This design was run with a modified .lib file in place of the original IHP SG13G2 PDK's. Gate delays, capacitances and power were changed (see the excerpt below), so these are not the results of the original IHP SG13G2. The PDK's .lef, .gds and wire RC files are unchanged.

**src/rtl/usb_pkg.sv**
```systemverilog
`default_nettype none
// ============================================================================
// usb_pkg
// ----------------------------------------------------------------------------
// Shared USB transmit types: PID encodings, transmitter FSM states, line
// symbols, the SYNC byte and the PID-byte helper.
// Revision: 1.0 - initial release
// ============================================================================
package usb_pkg;

  typedef enum logic [3:0] {
    OUT   = 4'b0001,
    IN    = 4'b1001,
    DATA0 = 4'b0011,
    ACK   = 4'b0010,
    NAK   = 4'b1010
  } pid_t;

  typedef enum logic [2:0] {
    ST_IDLE    = 3'd0,
    ST_SYNC    = 3'd1,
    ST_PID     = 3'd2,
    ST_PAYLOAD = 3'd3,
    ST_EOP_SE0 = 3'd4,
    ST_EOP_J   = 3'd5
  } tx_state_t;

  // What the line driver should present in the next cycle.
  typedef enum logic [1:0] {
    SYM_IDLE = 2'd0,
    SYM_BIT  = 2'd1,
    SYM_SE0  = 2'd2,
    SYM_J    = 2'd3
  } line_sym_t;

  localparam logic [7:0] SYNC_BYTE = 8'h80;

  // PID byte on the wire: check nibble in the upper half.
  function automatic logic [7:0] pid_byte(input pid_t pid);
    return {~pid, pid};
  endfunction

endpackage
`default_nettype wire

```
**src/rtl/dpdm_encode_if.sv**
```systemverilog
`default_nettype none
// ============================================================================
// dpdm_encode_if
// ----------------------------------------------------------------------------
// Packet request and payload stream between the upstream TX stages and the
// DP/DM encoder.
//   master : pkt_start, pkt_pid, pkt_has_payload, pay_valid, pay_bit,
//            pay_last out; pay_ready in
//   slave  : the mirror image (encoder side)
// Revision: 1.0 - initial release
// ============================================================================
interface dpdm_encode_if;
  import usb_pkg::*;

  logic pkt_start;
  pid_t pkt_pid;
  logic pkt_has_payload;
  logic pay_valid;
  logic pay_bit;
  logic pay_last;
  logic pay_ready;

  modport master (
    output pkt_start, pkt_pid, pkt_has_payload, pay_valid, pay_bit, pay_last,
    input  pay_ready
  );

  modport slave (
    input  pkt_start, pkt_pid, pkt_has_payload, pay_valid, pay_bit, pay_last,
    output pay_ready
  );
endinterface
`default_nettype wire

```
**src/rtl/PISO_Register_Right.sv**
```systemverilog
`default_nettype none
// ============================================================================
// PISO_Register_Right
// ----------------------------------------------------------------------------
// Parallel-load, right-shift register. o_bit is the LSB being sent this
// cycle; on a load cycle that is the LSB of i_data itself, so a freshly
// loaded byte starts streaming without a bubble.
//   clock, reset : clock and synchronous active-high reset
//   i_load       : load i_data (bit 0 goes out now, rest stored)
//   i_shift      : shift stored bits right by one
//   i_data       : parallel word
//   o_bit        : serial bit for this cycle
// Revision: 1.0 - initial release
// ============================================================================
module PISO_Register_Right #(
  parameter int WIDTH = 8
) (
  input  wire logic             clock,
  input  wire logic             reset,
  input  wire logic             i_load,
  input  wire logic             i_shift,
  input  wire logic [WIDTH-1:0] i_data,
  output logic                  o_bit
);
  logic [WIDTH-1:0] r_q;

  always_ff @(posedge clock) begin
    if (reset) begin
      r_q <= '0;
    end else if (i_load) begin
      r_q <= {1'b0, i_data[WIDTH-1:1]};
    end else if (i_shift) begin
      r_q <= {1'b0, r_q[WIDTH-1:1]};
    end
  end

  assign o_bit = i_load ? i_data[0] : r_q[0];
endmodule
`default_nettype wire

```
**src/rtl/dpdm_encode.sv**
```systemverilog
`default_nettype none
// ============================================================================
// dpdm_encode
// ----------------------------------------------------------------------------
// USB low-level packet transmitter: SYNC, PID byte, optional streamed payload
// and EOP on DP/DM, then bus release.
//   clock, reset   : clock (one wire bit per cycle), sync active-high reset
//   tx_if          : packet request + payload valid/ready stream (slave)
//   DP_out, DM_out : registered line values
//   dpdm_en        : registered drive enable (0 = tri-state)
//   host_sending   : = dpdm_en, blanks the local receiver
//   tx_busy        : accept through last J cycle
//   tx_done        : pulse in the first cycle after dpdm_en falls
//   tx_error       : pulse with tx_done when the payload underran
// Revision: 1.0 - initial release
// ============================================================================
module dpdm_encode
  import usb_pkg::*;
#(
  parameter logic [7:0] SYNC_PATTERN   = SYNC_BYTE,
  parameter int         EOP_SE0_CYCLES = 2,
  parameter int         EOP_J_CYCLES   = 1
) (
  input  wire logic       clock,
  input  wire logic       reset,
  dpdm_encode_if.slave    tx_if,
  output logic            DP_out,
  output logic            DM_out,
  output logic            dpdm_en,
  output logic            host_sending,
  output logic            tx_busy,
  output logic            tx_done,
  output logic            tx_error
);
  // The FSM selects a symbol in cycle t and the line shows it in t+1. The
  // accept cycle already selects SYNC bit 0, so the SYNC state itself only
  // needs the remaining 7 bits.
  tx_state_t   r_state, w_state_nxt;
  logic [3:0]  r_cnt, w_cnt_nxt;
  pid_t        r_pid;
  logic        r_has_pay, r_err;
  logic        r_dp, r_dm, r_en, r_done, r_error;
  line_sym_t   w_sym;
  logic        w_load, w_shift, w_accept, w_underrun, w_done;
  logic        w_piso_bit, w_tx_bit;
  logic [7:0]  w_load_data;

  PISO_Register_Right #(.WIDTH(8)) u_piso (
    .clock   (clock),
    .reset   (reset),
    .i_load  (w_load),
    .i_shift (w_shift),
    .i_data  (w_load_data),
    .o_bit   (w_piso_bit)
  );

  always_ff @(posedge clock) begin
    if (reset) begin
      r_state <= ST_IDLE;
      r_cnt   <= '0;
    end else begin
      r_state <= w_state_nxt;
      r_cnt   <= w_cnt_nxt;
    end
  end

  always_comb begin
    w_state_nxt = r_state;
    w_cnt_nxt   = r_cnt + 4'd1;
    w_sym       = SYM_IDLE;
    w_load      = 1'b0;
    w_shift     = 1'b0;
    w_load_data = SYNC_PATTERN;
    w_accept    = 1'b0;
    w_underrun  = 1'b0;
    case (r_state)
      ST_IDLE: begin
        w_cnt_nxt = '0;
        // r_en still high means the last J is on the wire: still busy.
        if (tx_if.pkt_start && !r_en) begin
          w_accept    = 1'b1;
          w_load      = 1'b1;
          w_sym       = SYM_BIT;
          w_state_nxt = ST_SYNC;
        end
      end
      ST_SYNC: begin
        w_shift = 1'b1;
        w_sym   = SYM_BIT;
        if (r_cnt == 4'd6) begin
          w_state_nxt = ST_PID;
          w_cnt_nxt   = '0;
        end
      end
      ST_PID: begin
        w_load_data = pid_byte(r_pid);
        w_load      = (r_cnt == 4'd0);
        w_shift     = (r_cnt != 4'd0);
        w_sym       = SYM_BIT;
        if (r_cnt == 4'd7) begin
          w_state_nxt = r_has_pay ? ST_PAYLOAD : ST_EOP_SE0;
          w_cnt_nxt   = '0;
        end
      end
      ST_PAYLOAD: begin
        if (tx_if.pay_valid) begin
          w_sym = SYM_BIT;
          if (tx_if.pay_last) begin
            w_state_nxt = ST_EOP_SE0;
            w_cnt_nxt   = '0;
          end
        end else begin
          // The underrun cycle already emits the first SE0, so the EOP
          // stays EOP_SE0_CYCLES long and dpdm_en length stays 16+P+EOP.
          w_underrun = 1'b1;
          w_sym      = SYM_SE0;
          if (EOP_SE0_CYCLES > 1) begin
            w_state_nxt = ST_EOP_SE0;
            w_cnt_nxt   = 4'd1;
          end else begin
            w_state_nxt = ST_EOP_J;
            w_cnt_nxt   = '0;
          end
        end
      end
      ST_EOP_SE0: begin
        w_sym = SYM_SE0;
        if (r_cnt == 4'(EOP_SE0_CYCLES - 1)) begin
          w_state_nxt = ST_EOP_J;
          w_cnt_nxt   = '0;
        end
      end
      ST_EOP_J: begin
        w_sym = SYM_J;
        if (r_cnt == 4'(EOP_J_CYCLES - 1)) begin
          w_state_nxt = ST_IDLE;
          w_cnt_nxt   = '0;
        end
      end
      default: begin
        w_state_nxt = ST_IDLE;
        w_cnt_nxt   = '0;
      end
    endcase
  end

  assign w_tx_bit = (r_state == ST_PAYLOAD) ? tx_if.pay_bit : w_piso_bit;
  // IDLE with the enable still high: the final J is on the wire now.
  assign w_done   = (r_state == ST_IDLE) && r_en;

  always_ff @(posedge clock) begin
    if (reset) begin
      r_dp      <= 1'b0;
      r_dm      <= 1'b0;
      r_en      <= 1'b0;
      r_done    <= 1'b0;
      r_error   <= 1'b0;
      r_err     <= 1'b0;
      r_pid     <= ACK;
      r_has_pay <= 1'b0;
    end else begin
      r_dp    <= (w_sym == SYM_BIT) ? w_tx_bit : (w_sym == SYM_J);
      r_dm    <= (w_sym == SYM_BIT) && !w_tx_bit;
      r_en    <= (w_sym != SYM_IDLE);
      r_done  <= w_done;
      r_error <= w_done && r_err;
      if (w_underrun) begin
        r_err <= 1'b1;
      end else if (w_done) begin
        r_err <= 1'b0;
      end
      if (w_accept) begin
        r_pid     <= tx_if.pkt_pid;
        r_has_pay <= tx_if.pkt_has_payload;
      end
    end
  end

  assign tx_if.pay_ready = (r_state == ST_PAYLOAD);
  assign DP_out          = r_dp;
  assign DM_out          = r_dm;
  assign dpdm_en         = r_en;
  assign host_sending    = r_en;
  // The enable covers exactly accept+1 through the last J cycle.
  assign tx_busy         = r_en;
  assign tx_done         = r_done;
  assign tx_error        = r_error;
endmodule
`default_nettype wire

```
**src/flat_wrapper.sv**
```systemverilog
// flat-port wrapper written by rule: the top's interface ports become plain ports
module dpdm_encode_flat import usb_pkg::*;
#(
  parameter logic [7:0] SYNC_PATTERN   = SYNC_BYTE,
  parameter int         EOP_SE0_CYCLES = 2,
  parameter int         EOP_J_CYCLES   = 1
)
  (clock, reset, DP_out, DM_out, dpdm_en, host_sending, tx_busy, tx_done, tx_error, tx_if_pkt_start, tx_if_pkt_pid, tx_if_pkt_has_payload, tx_if_pay_valid, tx_if_pay_bit, tx_if_pay_last, tx_if_pay_ready);
  dpdm_encode_if tx_if_i ();
  input  wire logic clock;
  input  wire logic reset;
  output logic DP_out;
  output logic DM_out;
  output logic dpdm_en;
  output logic host_sending;
  output logic tx_busy;
  output logic tx_done;
  output logic tx_error;
  input wire logic [$bits(tx_if_i.pkt_start)-1:0] tx_if_pkt_start;
  input wire logic [$bits(tx_if_i.pkt_pid)-1:0] tx_if_pkt_pid;
  input wire logic [$bits(tx_if_i.pkt_has_payload)-1:0] tx_if_pkt_has_payload;
  input wire logic [$bits(tx_if_i.pay_valid)-1:0] tx_if_pay_valid;
  input wire logic [$bits(tx_if_i.pay_bit)-1:0] tx_if_pay_bit;
  input wire logic [$bits(tx_if_i.pay_last)-1:0] tx_if_pay_last;
  output wire logic [$bits(tx_if_i.pay_ready)-1:0] tx_if_pay_ready;
  assign tx_if_i.pkt_start = tx_if_pkt_start;
  assign tx_if_i.pkt_pid = tx_if_pkt_pid;
  assign tx_if_i.pkt_has_payload = tx_if_pkt_has_payload;
  assign tx_if_i.pay_valid = tx_if_pay_valid;
  assign tx_if_i.pay_bit = tx_if_pay_bit;
  assign tx_if_i.pay_last = tx_if_pay_last;
  assign tx_if_pay_ready = tx_if_i.pay_ready;
  dpdm_encode #(.SYNC_PATTERN(SYNC_PATTERN), .EOP_SE0_CYCLES(EOP_SE0_CYCLES), .EOP_J_CYCLES(EOP_J_CYCLES)) u_core (.clock(clock), .reset(reset), .tx_if(tx_if_i), .DP_out(DP_out), .DM_out(DM_out), .dpdm_en(dpdm_en), .host_sending(host_sending), .tx_busy(tx_busy), .tx_done(tx_done), .tx_error(tx_error));
endmodule
```
**config.mk**
```make
export PLATFORM = ihp-sg13g2
export DESIGN_NAME = dpdm_encode_flat
export DESIGN_NICKNAME = d
export VERILOG_FILES = /design/src/rtl/usb_pkg.sv /design/src/rtl/dpdm_encode_if.sv /design/src/rtl/PISO_Register_Right.sv /design/src/rtl/dpdm_encode.sv /design/src/flat_wrapper.sv
export SDC_FILE = /design/constraint.sdc
export NUM_CORES = 1
export LEC_CHECK = 0
export BUFFER_PORTS_ARGS = -buffer_cell sg13g2_buf_2
export CAP_MARGIN = 20
export CORE_MARGIN = 20
export CORE_UTILIZATION = 50
export DETAILED_ROUTE_END_ITERATION = 8
export GPL_TIMING_DRIVEN = 1
export LIB_FILES = /design/modified/sg13g2_stdcell_typ_1p20V_25C.lib
export PLACE_DENSITY = 0.74
export SLEW_MARGIN = 15
export SYNTH_ARGS = -nofsm -noshare
export SYNTH_HDL_FRONTEND = slang
export SYNTH_SLANG_ARGS = --single-unit
```
**constraint.sdc**
```tcl
create_clock -name clock -period 1.49 [get_ports clock]
set_input_delay 0.298 -clock clock [delete_from_list [all_inputs] [get_ports clock]]
set_output_delay 0.298 -clock clock [all_outputs]
set_load 0.005 [all_outputs]
```
**ihp-sg13g2_excerpts/config.mk**
```make
# Excerpt of ihp-sg13g2/config.mk
# The design's config.mk overrides what is set with ?=.
export DONT_USE_CELLS += \
sg13g2_lgcp_1 \
sg13g2_sighold \
sg13g2_slgcp_1 \
sg13g2_dfrbp_2
export CORE_MARGIN ?= 17.5
export PLACE_DENSITY ?= 0.65
export MIN_ROUTING_LAYER    ?= Metal2
export MAX_ROUTING_LAYER    ?= Metal5
```
**ihp-sg13g2_excerpts/tech.lef**
```lef
# Excerpt of ihp-sg13g2/lef/sg13g2_tech.lef
LAYER Metal1
  TYPE ROUTING ;
  DIRECTION HORIZONTAL ;
  PITCH 0.42 ;
  WIDTH 0.16 ;
END Metal1
LAYER Metal2
  TYPE ROUTING ;
  DIRECTION VERTICAL ;
  PITCH 0.48 ;
  WIDTH 0.20 ;
END Metal2
LAYER Metal3
  TYPE ROUTING ;
  DIRECTION HORIZONTAL ;
  PITCH 0.42 ;
  WIDTH 0.20 ;
END Metal3
LAYER Metal4
  TYPE ROUTING ;
  DIRECTION VERTICAL ;
  PITCH 0.48 ;
  WIDTH 0.20 ;
END Metal4
LAYER Metal5
  TYPE ROUTING ;
  DIRECTION HORIZONTAL ;
  PITCH 0.42 ;
  WIDTH 0.20 ;
END Metal5
# Excerpt of ihp-sg13g2/lef/sg13g2_stdcell.lef
SITE CoreSite
  CLASS CORE ;
  SIZE 0.48 BY 3.78 ;
END CoreSite
```
**ihp-sg13g2_excerpts/setRC.tcl**
```tcl
# Excerpt of ihp-sg13g2/setRC.tcl
# Resistance in kohm and capacitance in pF, per um of wire. Final timing uses extracted values instead.
set_layer_rc -layer Metal2 -resistance 2.53519E-03 -capacitance 1.69121E-04
set_layer_rc -layer Metal3 -resistance 1.54329E-03 -capacitance 1.82832E-04
set_layer_rc -layer Metal4 -resistance 6.31424E-04 -capacitance 1.66454E-04
set_layer_rc -layer Metal5 -resistance 6.84051E-04 -capacitance 8.57431E-05
set_wire_rc -signal -resistance 2.07259E-03 -capacitance 1.73072E-04
set_wire_rc -clock -resistance 2.48603E-03 -capacitance 1.44812E-04
```
**ihp-sg13g2_excerpts/modified/cells.lib**
```liberty
/* modified .lib: these are not the original PDK's values */
/* An excerpt, not the whole library; the values are the modified ones that the flow read. It holds,
   for a selection of cell families, the type with the most instances after synthesis of run 1. It
   also covers part of the worst setup path after synthesis of run 1. Some of that path's arcs have
   their delay table, with only the index points near the path's slews and loads. Of an arc's
   conditions, only those that set its delay on the path are kept. Further tables are examples, with
   their first few index points only. Other cells, attributes and tables are omitted. */
/* /design/modified/sg13g2_stdcell_typ_1p20V_25C.lib (modified) */
library (sg13g2_stdcell_typ_1p20V_25C) {
  delay_model : table_lookup;
  capacitive_load_unit (1,pf);
  leakage_power_unit : "1pW";
  time_unit : "1ns";
  voltage_unit : "1V";
  nom_voltage : 1.2;
  power_lut_template (POWER_7x7ds1) {
    variable_1 : input_transition_time;
    variable_2 : total_output_net_capacitance;
  }
  lu_table_template (TIMING_DELAY_7x7ds1) {
    variable_1 : input_net_transition;
    variable_2 : total_output_net_capacitance;
  }
  power_lut_template (passive_POWER_7x1ds1) {
    variable_1 : input_transition_time;
  }
  cell (sg13g2_a21oi_1) {
    area : 9.072;
    cell_leakage_power : 97.3055;
    pin (Y) {
      direction : "output";
      function : "!((A1*A2)+B1)";
      internal_power () {
        related_pin : "B1";
        rise_power (POWER_7x7ds1) {
          index_1 ("0.0186, 0.0966");
          index_2 ("0.001, 0.0234, 0.039");
          values ( \
            "0.00191816, 0.00230087, 0.00226557", \
            "0.00186732, 0.00208801, 0.00212909" \
          );
        }
      }
    }
    pin (A1) {
      direction : "input";
      capacitance : 0.0039181;
    }
    pin (A2) {
      direction : "input";
      capacitance : 0.00396434;
    }
    pin (B1) {
      direction : "input";
      capacitance : 0.00374178;
    }
  }
  cell (sg13g2_a221oi_1) {
    area : 14.5152;
    pin (Y) {
      direction : "output";
      function : "!((A1*A2)+(B1*B2)+C1)";
      timing () {
        related_pin : "A2";
        timing_sense : negative_unate;
        timing_type : combinational;
        when : "(A1 * B1 * !B2 * !C1)";
        cell_rise (TIMING_DELAY_7x7ds1) {
          index_1 ("0.0186, 0.0966, 0.174");
          index_2 ("0.001, 0.0234");
          values ( \
            "0.166069, 0.445591", \
            "0.208443, 0.489724", \
            "0.23723, 0.522511" \
          );
        }
      }
    }
    pin (A1) {
      direction : "input";
      capacitance : 0.00385652;
    }
    pin (A2) {
      direction : "input";
      capacitance : 0.00390321;
    }
    pin (B1) {
      direction : "input";
      capacitance : 0.00380189;
    }
    pin (B2) {
      direction : "input";
      capacitance : 0.00392677;
    }
    pin (C1) {
      direction : "input";
      capacitance : 0.00371267;
    }
  }
  cell (sg13g2_and2_1) {
    area : 9.072;
    cell_leakage_power : 126.601;
    pin (X) {
      direction : "output";
      function : "(A*B)";
      timing () {
        related_pin : "A";
        timing_sense : positive_unate;
        timing_type : combinational;
        cell_rise (TIMING_DELAY_7x7ds1) {
          index_1 ("0.0186, 0.0966");
          index_2 ("0.001, 0.0234");
          values ( \
            "0.0994462, 0.202623", \
            "0.147731, 0.252368" \
          );
        }
      }
    }
    pin (A) {
      direction : "input";
      capacitance : 0.00226288;
    }
    pin (B) {
      direction : "input";
      capacitance : 0.00225715;
    }
  }
  cell (sg13g2_buf_1) {
    area : 7.2576;
    cell_leakage_power : 99.2853;
    pin (X) {
      direction : "output";
      function : "A";
      timing () {
        related_pin : "A";
        timing_sense : positive_unate;
        timing_type : combinational;
        cell_rise (TIMING_DELAY_7x7ds1) {
          index_1 ("0.0186, 0.0966, 0.174");
          index_2 ("0.001, 0.0234, 0.039");
          values ( \
            "0.0621261, 0.144144, 0.198614", \
            "0.103718, 0.186535, 0.241094", \
            "0.129735, 0.213474, 0.267929" \
          );
        }
      }
    }
    pin (A) {
      direction : "input";
      capacitance : 0.00201442;
    }
  }
  cell (sg13g2_dfrbpq_1) {
    area : 48.9888;
    cell_leakage_power : 255.258;
    pin (Q) {
      direction : "output";
      function : "IQ";
      timing () {
        related_pin : "CLK";
        timing_sense : non_unate;
        timing_type : rising_edge;
        cell_rise (TIMING_DELAY_7x7ds1) {
          index_1 ("0.0186, 0.0966, 0.174");
          index_2 ("0.001, 0.0234");
          values ( \
            "0.123486, 0.175029", \
            "0.153168, 0.205165", \
            "0.173446, 0.225348" \
          );
        }
      }
    }
    pin (CLK) {
      direction : "input";
      capacitance : 0.00362828;
      internal_power () {
        rise_power (passive_POWER_7x1ds1) {
          index_1 ("0.0186, 0.0966, 0.174");
          values ( \
            "0.0124829, 0.0120464, 0.0120762" \
          );
        }
      }
    }
    pin (D) {
      direction : "input";
      capacitance : 0.0018597;
    }
    pin (RESET_B) {
      direction : "input";
      capacitance : 0.00666352;
    }
    ff (IQ,IQN) {
      clear : "RESET_B'";
      clocked_on : "CLK";
      next_state : "D";
    }
  }
  cell (sg13g2_inv_1) {
    area : 5.4432;
    cell_leakage_power : 47.8824;
    pin (Y) {
      direction : "output";
      function : "!(A)";
      timing () {
        related_pin : "A";
        timing_sense : negative_unate;
        timing_type : combinational;
        cell_rise (TIMING_DELAY_7x7ds1) {
          index_1 ("0.0186, 0.0966");
          index_2 ("0.001, 0.0234");
          values ( \
            "0.0191252, 0.0789541", \
            "0.0370451, 0.118462" \
          );
        }
      }
    }
    pin (A) {
      direction : "input";
      capacitance : 0.00306817;
    }
  }
  cell (sg13g2_mux2_1) {
    area : 18.144;
    cell_leakage_power : 206.925;
    pin (X) {
      direction : "output";
      function : "(!S*A0)+(S*A1)";
      timing () {
        related_pin : "S";
        timing_sense : negative_unate;
        timing_type : combinational;
        when : "(A0 * !A1)";
        cell_fall (TIMING_DELAY_7x7ds1) {
          index_1 ("0.0186, 0.0966, 0.174");
          index_2 ("0.001, 0.0234");
          values ( \
            "0.185733, 0.274277", \
            "0.230469, 0.318916", \
            "0.258976, 0.347265" \
          );
        }
      }
    }
    pin (A0) {
      direction : "input";
      capacitance : 0.00358691;
    }
    pin (A1) {
      direction : "input";
      capacitance : 0.00372115;
    }
    pin (S) {
      direction : "input";
      capacitance : 0.0065149;
    }
  }
  cell (sg13g2_nand2_1) {
    area : 7.2576;
    cell_leakage_power : 51.1847;
    pin (Y) {
      direction : "output";
      function : "!(A*B)";
    }
    pin (A) {
      direction : "input";
      capacitance : 0.00308795;
    }
    pin (B) {
      direction : "input";
      capacitance : 0.00318659;
    }
  }
  cell (sg13g2_nand2b_1) {
    area : 9.072;
    pin (Y) {
      direction : "output";
      function : "!(!A_N*B)";
      timing () {
        related_pin : "A_N";
        timing_sense : positive_unate;
        timing_type : combinational;
        cell_fall (TIMING_DELAY_7x7ds1) {
          index_1 ("0.0186, 0.0966");
          index_2 ("0.001, 0.0234");
          values ( \
            "0.0952285, 0.241203", \
            "0.144184, 0.29106" \
          );
        }
      }
    }
    pin (A_N) {
      direction : "input";
      capacitance : 0.00239913;
    }
    pin (B) {
      direction : "input";
      capacitance : 0.00323715;
    }
  }
  cell (sg13g2_nor2_1) {
    area : 7.2576;
    cell_leakage_power : 72.9727;
    pin (Y) {
      direction : "output";
      function : "!(A+B)";
      timing () {
        related_pin : "A";
        timing_sense : negative_unate;
        timing_type : combinational;
        cell_rise (TIMING_DELAY_7x7ds1) {
          index_1 ("0.0186, 0.0966");
          index_2 ("0.001, 0.0234");
          values ( \
            "0.0423674, 0.174646", \
            "0.0662667, 0.20608" \
          );
        }
      }
      internal_power () {
        related_pin : "B";
        rise_power (POWER_7x7ds1) {
          index_1 ("0.0186, 0.0966, 0.174");
          index_2 ("0.001, 0.0234, 0.039");
          values ( \
            "0.00255497, 0.00303285, 0.00303571", \
            "0.00245955, 0.00274313, 0.00278376", \
            "0.0026358, 0.00271783, 0.00273961" \
          );
        }
      }
    }
    pin (A) {
      direction : "input";
      capacitance : 0.00288865;
    }
    pin (B) {
      direction : "input";
      capacitance : 0.00277311;
    }
  }
  cell (sg13g2_o21ai_1) {
    area : 9.072;
    cell_leakage_power : 119.042;
    pin (Y) {
      direction : "output";
      function : "!((A1+A2)*B1)";
      timing () {
        related_pin : "A1";
        timing_sense : negative_unate;
        timing_type : combinational;
        cell_rise (TIMING_DELAY_7x7ds1) {
          index_1 ("0.0186, 0.0966, 0.174");
          index_2 ("0.001, 0.0234");
          values ( \
            "0.0855571, 0.286243", \
            "0.122046, 0.327721", \
            "0.145772, 0.363219" \
          );
        }
      }
    }
    pin (A1) {
      direction : "input";
      capacitance : 0.00313554;
    }
    pin (A2) {
      direction : "input";
      capacitance : 0.00310676;
    }
    pin (B1) {
      direction : "input";
      capacitance : 0.00298496;
    }
  }
  cell (sg13g2_or2_1) {
    area : 9.072;
    cell_leakage_power : 88.4691;
    pin (X) {
      direction : "output";
      function : "(A+B)";
    }
    pin (A) {
      direction : "input";
      capacitance : 0.00254281;
    }
    pin (B) {
      direction : "input";
      capacitance : 0.00236603;
    }
  }
  cell (sg13g2_or4_1) {
    area : 14.5152;
    pin (X) {
      direction : "output";
      function : "(A+B+C+D)";
      timing () {
        related_pin : "A";
        timing_sense : positive_unate;
        timing_type : combinational;
        cell_rise (TIMING_DELAY_7x7ds1) {
          index_1 ("0.174, 0.3294");
          index_2 ("0.001, 0.0234");
          values ( \
            "0.143207, 0.215344", \
            "0.188307, 0.263011" \
          );
        }
      }
    }
    pin (A) {
      direction : "input";
      capacitance : 0.00266549;
    }
    pin (B) {
      direction : "input";
      capacitance : 0.00257206;
    }
    pin (C) {
      direction : "input";
      capacitance : 0.00253832;
    }
    pin (D) {
      direction : "input";
      capacitance : 0.00245376;
    }
  }
  cell (sg13g2_tiehi) {
    area : 7.2576;
    cell_leakage_power : 26.7104;
    pin (L_HI) {
      direction : "output";
      function : "1";
    }
  }
  cell (sg13g2_xnor2_1) {
    area : 14.5152;
    cell_leakage_power : 124.651;
    pin (Y) {
      direction : "output";
      function : "!(A^B)";
      timing () {
        related_pin : "A";
        timing_sense : non_unate;
        timing_type : combinational;
        cell_rise (TIMING_DELAY_7x7ds1) {
          index_1 ("0.0186, 0.0966");
          index_2 ("0.001, 0.0234");
          values ( \
            "0.0582038, 0.199464", \
            "0.0876734, 0.233884" \
          );
        }
      }
    }
    pin (A) {
      direction : "input";
      capacitance : 0.00550935;
    }
    pin (B) {
      direction : "input";
      capacitance : 0.00498654;
    }
  }
}
```
The following results are with the modified .lib, not the original.
---- Use of the excerpt's cells after synthesis of run 1 ----
cells by type
  cell              count  area (um2)
  dfrbpq_1          25     1224.7
  nor2_1            23     166.9
  a21oi_1           22     199.6
  nand2_1           16     116.1
  a221oi_1          11     159.7
  o21ai_1           8      72.6
  buf_1             8      58.1
  inv_1             7      38.1
  and2_1            6      54.4
  nand2b_1          6      54.4
  or2_1             3      27.2
  or4_1             2      29.0
  xnor2_1           2      29.0
  mux2_1            1      18.1
  tiehi             1      7.3
  other types (17)  44     509.8
  all cells         185    2765.1

---- Cell delays on the worst setup path before layout of run 1 ----
Ideal clock, no wire load.
start of the path
  path type ............................... in2reg
  arrival at the input port ............... 0.2980 ns
arcs
  cell      pins      edges         slew at the input (ns)  output load (pF)  cell delay (ns)  output arrival (ns)
  nand2b_1  A_N to Y  fall to fall  0.0000                  0.0074            0.1254           0.4234
  a221oi_1  A2 to Y   fall to rise  0.0866                  0.0112            0.3316           0.7550
  or4_1     A to X    rise to rise  0.2919                  0.0066            0.1958           0.9509
  mux2_1    S to X    rise to fall  0.0479                  0.0019            0.2060           1.1569
at the end point
  arrival time ............................ 1.1569 ns
  data required time ...................... 1.3902 ns
  slack ................................... 0.2334 ns

The following results are with the modified .lib, not the original.
==> flow_summary_export.csv, run 1 <==
group,metric,value,unit
critical_path,cp_top_family,"simple AND/OR/NAND/NOR gates",
routing,wl,4.88,mm
global_routing,grt_use_total,5.56,%
synth,synth_top_cells_by_count,"dfrbpq_1 (25), nor2_1 (23), a21oi_1 (22)",
cts,cts_buffer_depth,2,
die,start_util,55.0,%
global_routing,grt_max_degree,9,
synth,avgSynthCellArea,14.9,µm²
critical_path,cp_common_cell,"buf_2",
synth,synth.distinct_cells,32,
worst_hold_path,hold_class,"input port to register",
critical_path,crit_chain,"nand2b_2 > buf_2 > nor2_1 > buf_2",
sta,finalCritPeriodShare,89.9,%
sta,skew,0.00459,ns
sta,drv_fanout,0,
die,fp.dieW,114,µm
cells_and_area,syn_to_final_growth,16.6,%
cells_and_area,seqCellArea,1220,µm²
critical_path,crit_path_max_fanout,7,
global_routing,grt_pass1_wl,8.09,mm
synth,synth_top_flop_cell,"dfrbpq_1",
routing,ant_nets,0,
cts,clk_latency,0.25,ns
routing,via_per_inst,5.81,
routing,wire_per_inst,20.1,µm
global_routing,antenna_found_initial,0,
cts,ctsRootBufferMaster,"buf_4",
synth,synth_comb_area_leader,"simple AND/OR/NAND/NOR gates",
synth,synth_compound_area_share,18.4,%
die,dieArea,13100,µm²
sta,worstMarginPinSlew,0.236,ns
die,die_h,114,µm
sta,drv_slew,0,
pwr,power,2430,µW
routing,num_vias,1406,
cells_and_area,num_antenna_cells,0,
routing,first_iter_violations,72,
routing,drc_errors,0,
synth,synth_top_area_share,44.3,%
critical_path,required,1.19,ns
placed_design,post_dp_cell_area,3090,µm²
placed_design,dpl.hpwl,3.83,mm
cells_and_area,multi_input_area,1340,µm²
sta,rsz0062_at_grt,"false",
pwr,powerDensity,752,nW/µm²
synth,netlist_top_cells_area,"dfrbpq_1 (44%), a21oi_1 (7.2%), nor2_1 (6.0%), a221oi_1 (5.8%), nand2_1 (4.2%)",
critical_path,rr_worst_depth,6,
sta,hold_viol,0,
pwr,peakVddDrop,0.0139,V
cts,cts_sinks,25,
critical_path,r2r_end,"u_core.u_piso.r_q[6]$_SDFFE_PP0P_",
cells_and_area,final_nets,252,
synth,muxShareOfSynthArea,0.656,%
worst_hold_path,worstHoldStart,"reset",
outcome,outcome,"finished, final reports clean",
synth,synthXorXnorAreaFrac,1.05,%
critical_path,r2r-start,"u_core.r_state[0]$_SDFFE_PP0P_",
placed_design,portBuffers,18,
critical_path,cp.buffers_inverters,2,
cts,cts_tree,"done",
sta,setup_tns,0,ns
cells_and_area,fill_cells,270,
placed_design,gp_congestion,0.489,
cells_and_area,final_core_util,64.1,%
synth,synth_top_area_cell,"dfrbpq_1",
global_routing,first_global_vias,1420,
synth,yosysMostFrequentCell,"dfrbpq_1",
routing,dr.pass1.iters,4,
cts,numCtsBuffers,5,
sta,setup_violations,0,
critical_path,worstSetupPathType,"register to output pin",
cells_and_area,stdcell_area,3220,µm²
cts,htreeDepth,2,
job,max-cap-violations,0,
synth,ys_ff_latch,25,
sta,fmax,746,MHz
worst_hold_path,min_path_cells,2,
synth,syn_inst,185,
critical_path,crit_slowest_cell,"nand2b_2",
synth,ys_warn_count,1,
critical_path,crit_path_start_kind,"register",
cts,path_clk_slew,0.07,ns
cells_and_area,drive_gt1_share,16.1,%
sta,period_needed,1.34,ns
synth,synthSimpleGateAreaFrac,28.5,%
critical_path,max_stage_delay,0.21,ns
synth,ys_seq_area_share,44.3,%
die,coreArea,5030,µm²
critical_path,worst_setup_path_end_kind,"output pin",
critical_path,crit_arrival,1.04,ns
sta,slew-limit-headroom,90.6,%
global_routing,overflow,0,
die,pin_count,19,
die,num_rows,18,
die,tap_cells,0,
pwr,p_leak,0.0684,µW
critical_path,reg2reg_setup_slack,0.18,ns
synth,syn_area,2770,µm²
worst_hold_path,hold_end,"u_core.dpdm_en$_SDFF_PP0_",
-- report_power, final --
group | total (µW) | switching (µW) | internal (µW)
Combinational | 779 | 455 | 324
Sequential | 1340 | 87.2 | 1250
Clock | 307 | 167 | 139
-- worst max-delay path by stage --
| stage | slack, ns | depth (start not counted) | end | from |
|---|---|---|---|---|
| 2_1_floorplan | 0.23 | 4 | u_core.r_state[0]$_SDFFE_PP0P_ | tx_if_pay_last |
| 3_3_place_gp | 0.12 | 5 | u_core.r_state[0]$_SDFFE_PP0P_ | tx_if_pay_last |
| 3_5_place_dp | 0.09 | 7 | u_core.r_state[2]$_SDFFE_PP0P_ | tx_if_pay_last |
| 4_1_cts | 0.04 | 4 | tx_if_pay_ready | u_core.r_state[2]$_SDFFE_PP0P_ |
| 5_1_grt | 0.06 | 6 | u_core.u_piso.r_q[3]$_SDFFE_PP0P_ | u_core.r_state[0]$_SDFFE_PP0P_ |
| 6_report | 0.15 | 4 | tx_if_pay_ready | u_core.r_state[2]$_SDFFE_PP0P_ |
-- metal layers --
| layer | global-route usage, % | vias up | wire [µm] |
|---|---|---|---|
| Metal2 | 12.4 | 624 | 2190 |
| Metal3 | 9.95 | 42 | 2480 |
| Metal1 | - | 740 | - |
| Metal5 | 0 | - | 0 |
| Metal4 | 0.112 | 0 | 206 |
-- layout make-up --
cell class,instances,area share [%]
sequential,25,38.0
clock buffer,8,3.60
multi-input combinational,138,41.6
tie,25,5.63
timing repair buffer,39,9.96
inverter,7,1.18
-- registers in the layout, summed over array words and instances (netlist names) --
register           flops
u_core.u_piso.r_q      7
u_core.tx_error        1
u_core.r_state         3
u_core.DP_out          1
u_core.r_pid           4
u_core.r_has_pay       1
u_core.DM_out          1
u_core.r_cnt           4
u_core.tx_done         1
u_core.r_err           1
u_core.dpdm_en         1
-- layout by cell type (no fill, tap or decap), drive strengths merged --
cell type	instances
dfrbpq	25
nor2b	8
inv	7
or2	4
nand2b	8
o21ai	8
nand2	18
nand3b	1
a21o	4
mux2	1
nor2	24
and3	1
tiehi	25
a21oi	23
nor3	14
a221oi	11
or4	2
buf	47
a22oi	1
xnor2	2
nand3	1
nor4	1
and2	6
-- metrics by stage --
stage	instances	hold slack (ns)	setup slack, ns
global route	242	0.180	0.0610
finish	242	0.198	0.150
floorplan	209	0.245	0.233
detailed placement	232	0.261	0.0932
CTS	240	0.189	0.0392
global placement	232	0.260	0.123
-- repair_timing --
action / 4_1_cts / 5_1_grt
hold buffers: 0 / 0
resized for setup: 1 / 0
hold endpoints to repair: 0 / 0
setup endpoints to repair: 1 / 1
setup buffers: 0 / 2
-- logic make-up after synthesis --
family | Yosys count
AND/OR/NAND/NOR | 88
AO/OA/AOI/OAI | 47
flip-flops | 25
buffers and inverters | 21
XOR/XNOR | 2
multiplexers | 1
other | 1
-- worst reg2reg max path, stage by stage, from the launching register on --
cell      delay (ns)
dfrbpq_1        0.21
buf_1           0.24
buf_1           0.16
nand2_1         0.13
nand2_2         0.18
nand2_1         0.15
a21oi_1         0.13
Power figures use the tool's default switching activity.
==> run 2: changes to the inputs <==
- PLACE_DENSITY: 0.74 -> 0.77
- clock period: 1.49 -> 1.19 ns (I/O delays scaled with it)
The following results are with the modified .lib, not the original.
==> run 2 against run 1 <==
  * The run now ends with negative setup slack unresolved
  * Die area stayed put
  * Sequential power grew 25%
  * Clock power rose by 28%
  * Combinational power up 53%
  * Register-to-register slack worse by 0.21 ns
  * Non-clock buffer count up 31
  * Sequential share of layout area down 3.3 points
  * Flip-flop and latch count is the same
  * First-iteration DRC count grew 130%
  * Utilization rose by 6.6 points
  * Critical endpoint unchanged
  * Cell count increased by 13%
  * Clock skew is 0.0086 ns higher
==> flow_summary_export.csv, run 2 (synthesis gave the netlist of run 1 again) <==
group,metric,value,unit
worst_hold_path,hold_class,"input port to register",
pwr,p_int,2270,µW
cells_and_area,drive_gt1_share,22.0,%
critical_path,r2r-start,"u_core.r_cnt[0]$_SDFF_PP0_",
sta,drv_slew,0,
global_routing,antenna_found_initial,0,
global_routing,overflow,0,
routing,wl_metal4,412,µm
routing,dr.pass1.iters,4,
critical_path,rr_worst_depth,5,
cells_and_area,num_antenna_cells,0,
global_routing,grt_max_degree,9,
routing,via_per_inst,5.85,
pwr,clkPwrFrac,12.0,%
global_routing,first_global_vias,1540,
critical_path,crit_chain,"nand2b_2 > buf_2 > buf_8 > nor2_2 > buf_2",
critical_path,r2r_end,"u_core.r_state[0]$_SDFFE_PP0P_",
pwr,powerDensity,915,nW/µm²
sta,skew,0.0132,ns
cts,numCtsBuffers,5,
sta,worstMarginPinSlew,0.237,ns
cts,cts_sinks,25,
outcome,outcome,"finished, violations left",
sta,fmax,817,MHz
pwr,swShare,30.3,%
routing,drc_errors,0,
die,start_util,55.0,%
die,tap_cells,0,
cells_and_area,fill_cells,242,
critical_path,worst_setup_path_end_kind,"output pin",
cts,cts_tree,"done",
cts,path_clk_slew,0.08,ns
routing,drt-metal2-wl,2.75,mm
die,num_rows,18,
routing,first_iter_violations,162,
die,coreArea,5030,µm²
critical_path,max_stage_delay,0.18,ns
sta,rsz0062_at_grt,"true",
cts,ctsHoldBuffers,0,
cells_and_area,seqCellArea,1230,µm²
cells_and_area,reg.largest.list,"u_core.u_piso.r_q (7), u_core.r_cnt (4), u_core.r_pid (4)",
routing,ant_nets,0,
routing,num_vias,1597,
placed_design,place_inst,250,
critical_path,crit_slowest_cell,"nand2b_2",
cells_and_area,multi_input_area,1380,µm²
die,dieArea,13100,µm²
critical_path,crit_arrival,0.99,ns
cells_and_area,final_core_util,70.7,%
sta,finalCritPeriodShare,103,%
pwr,p_leak,0.0650,µW
worst_hold_path,worstHoldStart,"reset",
cells_and_area,layout_common_cells,"buf_1 (39), buf_2 (28), tiehi (25), nor2_1 (22), dfrbpq_1 (21)",
routing,wire_per_inst,21.1,µm
worst_hold_path,hold_end,"u_core.dpdm_en$_SDFF_PP0_",
critical_path,required,0.95,ns
cts,htreeDepth,2,
pwr,p_switching,987,µW
sta,setup_violations,5,
routing,wl_metal3,2.54,mm
worst_hold_path,min_path_cells,2,
critical_path,worstSetupPathType,"register to output pin",
pwr,peakVddDrop,0.00563,V
cts,ctsRootBufferMaster,"buf_4",
sta,slew-limit-headroom,90.6,%
placed_design,post_dp_cell_area,3240,µm²
placed_design,dpl.hpwl,4.35,mm
critical_path,cp_top_family,"buffers and inverters",
placed_design,gp_congestion,0.489,
placed_design,portBuffers,18,
job,max-cap-violations,0,
sta,hold_viol,0,
cells_and_area,stdcell_area,3550,µm²
critical_path,reg2reg_setup_slack,-0.03,ns
die,pin_count,19,
sta,drv_fanout,0,
die,fp.dieW,114,µm
routing,wl,5.76,mm
cells_and_area,final_cells,273,
outcome,violations,"negative setup slack",
global_routing,grt_pass1_wl,8.91,mm
critical_path,crit_path_max_fanout,4,
cells_and_area,final_nets,283,
sta,period_needed,1.22,ns
sta,setup_slack,-0.0333,ns
routing,top_layer,"Metal5",
pwr,power_frac_seq,51.5,%
pwr,power_frac_comb,36.4,%
cells_and_area,layout_commonest_cell,"buf_1",
die,die_h,114,µm
critical_path,crit_path_start_kind,"register",
cells_and_area,largest_register_ffs,7,
cts,cts_buffer_depth,2,
critical_path,cp_common_cell,"buf_2",
critical_path,cp.buffers_inverters,3,
global_routing,grt_use_total,6.15,%
cts,clk_latency,0.26,ns
cells_and_area,largest-register,"u_core.u_piso.r_q",
cells_and_area,syn_to_final_growth,28.5,%
==> run 2: changes by cell type in the layout (fill, tap and decap cells not counted), moves of 2 or more <==
cell	change
buf_1	+21
nand2_2	+2
a21oi_2	+2
buf_8	+3
buf_2	+7
dfrbpq_2	+4
dfrbpq_1	-4
nand2_1	-2
a21oi_1	-2
==> run 2: per-layer routing <==
metal	vias up	GRT usage (%)
Metal3	73	9.73
Metal4	6	0.374
Metal2	716	15.2
Metal5	-	0
Metal1	802	-
==> run 2: worst max path at each step <==
| stage | from | endpoint | slack (ns) | cells after the start |
|---|---|---|---|---|
| final | u_core.r_state[2]$_SDFFE_PP0P_ | tx_if_pay_ready | -0.03 | 5 |
| after global routing | u_core.r_cnt[0]$_SDFF_PP0_ | u_core.r_state[0]$_SDFFE_PP0P_ | -0.11 | 5 |
| after CTS | u_core.r_cnt[0]$_SDFF_PP0_ | u_core.r_state[0]$_SDFFE_PP0P_ | -0.03 | 5 |
| after detailed placement | tx_if_pkt_start | u_core.u_piso.r_q[2]$_SDFFE_PP0P_ | -0.16 | 6 |
| after global placement | tx_if_pkt_start | u_core.u_piso.r_q[4]$_SDFFE_PP0P_ | -0.12 | 6 |
| after floorplan | tx_if_pay_last | u_core.r_state[0]$_SDFFE_PP0P_ | 0.01 | 4 |
==> run 2: cell type report <==
type | instances | share of cell area [%]
Clock buffer | 8 | 3.27
Inverter | 7 | 1.07
Multi-Input combinational cell | 138 | 38.8
Sequential cell | 25 | 34.7
Tie cell | 25 | 5.10
Timing Repair Buffer | 70 | 17.1
==> run 2: worst register-to-register path, stage by stage (launching register included) <==
cell,delay (ns)
dfrbpq_2,0.17
nand2b_2,0.19
nor3_2,0.19
a21oi_1,0.17
or4_1,0.21
mux2_1,0.19
==> run 2: what timing repair did <==
| action | in CTS | in global routing |
|---|---|---|
| gates resized for setup | 10 | 11 |
| setup buffers | 5 | 10 |
| endpoints found under the hold margin | 0 | 0 |
| pin swaps | 8 | 10 |
| endpoints found under the setup margin | 13 | 22 |
==> run 2: through the flow <==
step	worst slack (ns)	setup TNS [ns]	power, µW	hold slack (ns)
after global routing	-0.107	-1.05	3420	0.171
after floorplan	0.0109	0	2460	0.245
after global placement	-0.118	-1.18	2690	0.260
after CTS	-0.0253	-0.0415	3160	0.165
final	-0.0333	-0.0998	3250	0.174
after detailed placement	-0.156	-2.02	2740	0.264
==> run 2: power groups by stage <==
| stage | logic, µW | clock network [µW] | registers, µW |
|---|---|---|---|
| 6_report | 1190 | 392 | 1680 |
| 5_1_grt | 1300 | 432 | 1690 |
| 4_1_cts | 1090 | 396 | 1670 |
| 3_5_place_dp | 1050 | 0 | 1690 |
| 3_3_place_gp | 1010 | 0 | 1690 |
| 2_1_floorplan | 805 | 0 | 1650 |
==> run 3: changes to the inputs <==
- CTS_BUF_LIST: not set -> sg13g2_buf_8
The following results are with the modified .lib, not the original.
==> run 3 against run 2 <==
  * Worst setup slack got worse by 0.020 ns
  * Total power is 2.6% higher
  * Critical endpoint is now u_core.u_piso.r_q[2]$_SDFFE_PP0P_
  * Final area increased by 0.92%
  * The run still ends with negative setup slack unresolved
  * First-iteration DRC count decreased by 47%
  * Register-to-register slack lost 0.02 ns
  * Cell count is 0.37% lower
  * Non-clock buffer count fell by 1
==> flow_summary_export.csv, run 3 (synthesis gave the netlist of run 1 again) <==
group,metric,value,unit
outcome,outcome,"finished, violations left",
outcome,violations,"negative setup slack",
global_routing,grt_pass1_wl,8.83,mm
routing,drc_errors,0,
critical_path,required,1.28,ns
routing,ant_nets,0,
global_routing,grt_use_total,6.14,%
die,start_util,55.0,%
sta,slew-limit-headroom,90.1,%
global_routing,antenna_found_initial,0,
die,num_rows,18,
pwr,p_int,2320,µW
job,max-cap-violations,0,
cts,cts_sinks,25,
critical_path,cp_common_cell,"buf_2",
cells_and_area,layout_common_cells,"buf_1 (38), buf_2 (29), tiehi (25), nor2_1 (21), dfrbpq_1 (20)",
die,tap_cells,0,
pwr,swShare,30.4,%
critical_path,crit_chain,"nand2b_2 > buf_2 > buf_2 > nor3_2 > nor2_2 > a221oi_1 > nor3_1",
pwr,power_frac_seq,50.5,%
global_routing,first_global_vias,1528,
cells_and_area,final_nets,282,
sta,drv_slew,0,
critical_path,worstSetupPathType,"register to register",
critical_path,worst_setup_path_end_kind,"register",
cts,htreeDepth,2,
routing,num_vias,1559,
routing,dr.pass1.iters,4,
cts,ctsHoldBuffers,0,
cells_and_area,num_antenna_cells,0,
die,die_h,114,µm
die,pin_count,19,
pwr,clkPwrFrac,14.0,%
cells_and_area,drive_gt1_share,23.5,%
global_routing,overflow,0,
cts,cts_tree,"done",
sta,whs,0.250,ns
cells_and_area,syn_to_final_growth,29.7,%
cts,ctsRootBufferMaster,"buf_8",
sta,skew,0.00675,ns
sta,worstMarginPinSlew,0.248,ns
cells_and_area,fill_cells,238,
critical_path,max_stage_delay,0.24,ns
routing,wire_per_inst,20.9,µm
sta,hold_viol,0,
sta,period_needed,1.24,ns
cells_and_area,stdcell_area,3590,µm²
pwr,p_switching,1020,µW
cells_and_area,largest-register,"u_core.u_piso.r_q",
cts,path_clk_slew,0.05,ns
die,dieArea,13100,µm²
sta,rsz0062_at_grt,"true",
placed_design,dpl.hpwl,4.35,mm
die,coreArea,5030,µm²
cts,numCtsBuffers,5,
cells_and_area,reg.largest.list,"u_core.u_piso.r_q (7), u_core.r_cnt (4), u_core.r_pid (4)",
sta,fmax,804,MHz
pwr,peakVddDrop,0.0114,V
pwr,power_frac_comb,35.4,%
pwr,p_leak,0.0648,µW
critical_path,crit_path_start_kind,"register",
routing,first_iter_violations,86,
sta,drv_fanout,0,
cells_and_area,largest_register_ffs,7,
critical_path,crit_slowest_cell,"a221oi_1",
routing,via_per_inst,5.73,
cts,clk_latency,0.19,ns
sta,finalCritPeriodShare,104,%
critical_path,crit_path_max_fanout,8,
die,fp.dieW,114,µm
placed_design,post_dp_cell_area,3240,µm²
placed_design,portBuffers,18,
routing,wl,5.69,mm
cts,cts_buffer_depth,2,
placed_design,gp_congestion,0.489,
worst_hold_path,hold_class,"input port to register",
sta,setup_slack,-0.0535,ns
pwr,powerDensity,931,nW/µm²
global_routing,grt_max_degree,9,
sta,setup_violations,11,
critical_path,crit_arrival,1.33,ns
cells_and_area,layout_commonest_cell,"buf_1",
==> run 3: cell types whose count changed in the layout (fill, tap and decap cells not counted), sizes merged <==
cell,previous run,this run
buf,78,74
inv,7,10
==> run 3: path summary, 6_finish.rpt <==
kind | start | to | slack (ns) | depth (start not counted)
worst min-delay path | reset | u_core.dpdm_en$_SDFF_PP0_ | 0.25 | 2
worst min register to register | u_core.u_piso.r_q[2]$_SDFFE_PP0P_ | u_core.u_piso.r_q[2]$_SDFFE_PP0P_ | 0.27 | 2
worst max register to register | u_core.r_state[2]$_SDFFE_PP0P_ | u_core.u_piso.r_q[2]$_SDFFE_PP0P_ | -0.05 | 7
worst max-delay path | u_core.r_state[2]$_SDFFE_PP0P_ | u_core.u_piso.r_q[2]$_SDFFE_PP0P_ | -0.05 | 7
==> run 3: critical path, delay by kind of cell, from the launching register on <==
family	cells	cell delay [ns]
DFF	1	0.16
AOI/OAI and AO/OA	1	0.24
buffers and inverters	2	0.22
and+or+nand+nor	4	0.52
==> run 3: metrics by stage <==
stage	setup WS (ns)	cells	TNS [ns]	util, %	power (µW)
final	-0.0535	272	-0.310	71.3	3340
after floorplan	0.0109	209	0	-	2460
after CTS	-0.0244	264	-0.0436	69.0	3250
after global routing	-0.0981	272	-1.14	71.3	3500
after detailed placement	-0.156	250	-2.02	64.4	2740
after global placement	-0.118	250	-1.18	64.4	2690
==> run 3: power groups by stage <==
stage,combinational [µW],sequential (µW),clock (µW)
2_1_floorplan,805,1650,0
3_3_place_gp,1010,1690,0
3_5_place_dp,1050,1690,0
4_1_cts,1090,1680,476
5_1_grt,1290,1700,512
6_report,1180,1690,469
==> run 3: repair_timing <==
item,CTS,global route
setup buffers,6,8
gates resized for setup,9,18
pin swaps,8,17
setup endpoints to repair,13,22
==> run 3: per-layer routing <==
layer | up-vias | wire length, µm | track usage, %
Metal5 | - | 0 | 0
Metal4 | 0 | 248 | 0
Metal2 | 707 | 2870 | 15.4
Metal3 | 48 | 2570 | 9.84
Metal1 | 804 | - | -
==> run 3: final cells by class <==
type	instances	area, µm²	share of cell area (%)
Sequential cell	25	1230	34.4
Inverter	7	38.1	1.06
Timing Repair Buffer	69	586	16.3
Multi-Input combinational cell	138	1410	39.4
Clock inverter	3	16.3	0.455
Tie cell	25	181	5.06
Clock buffer	5	118	3.29
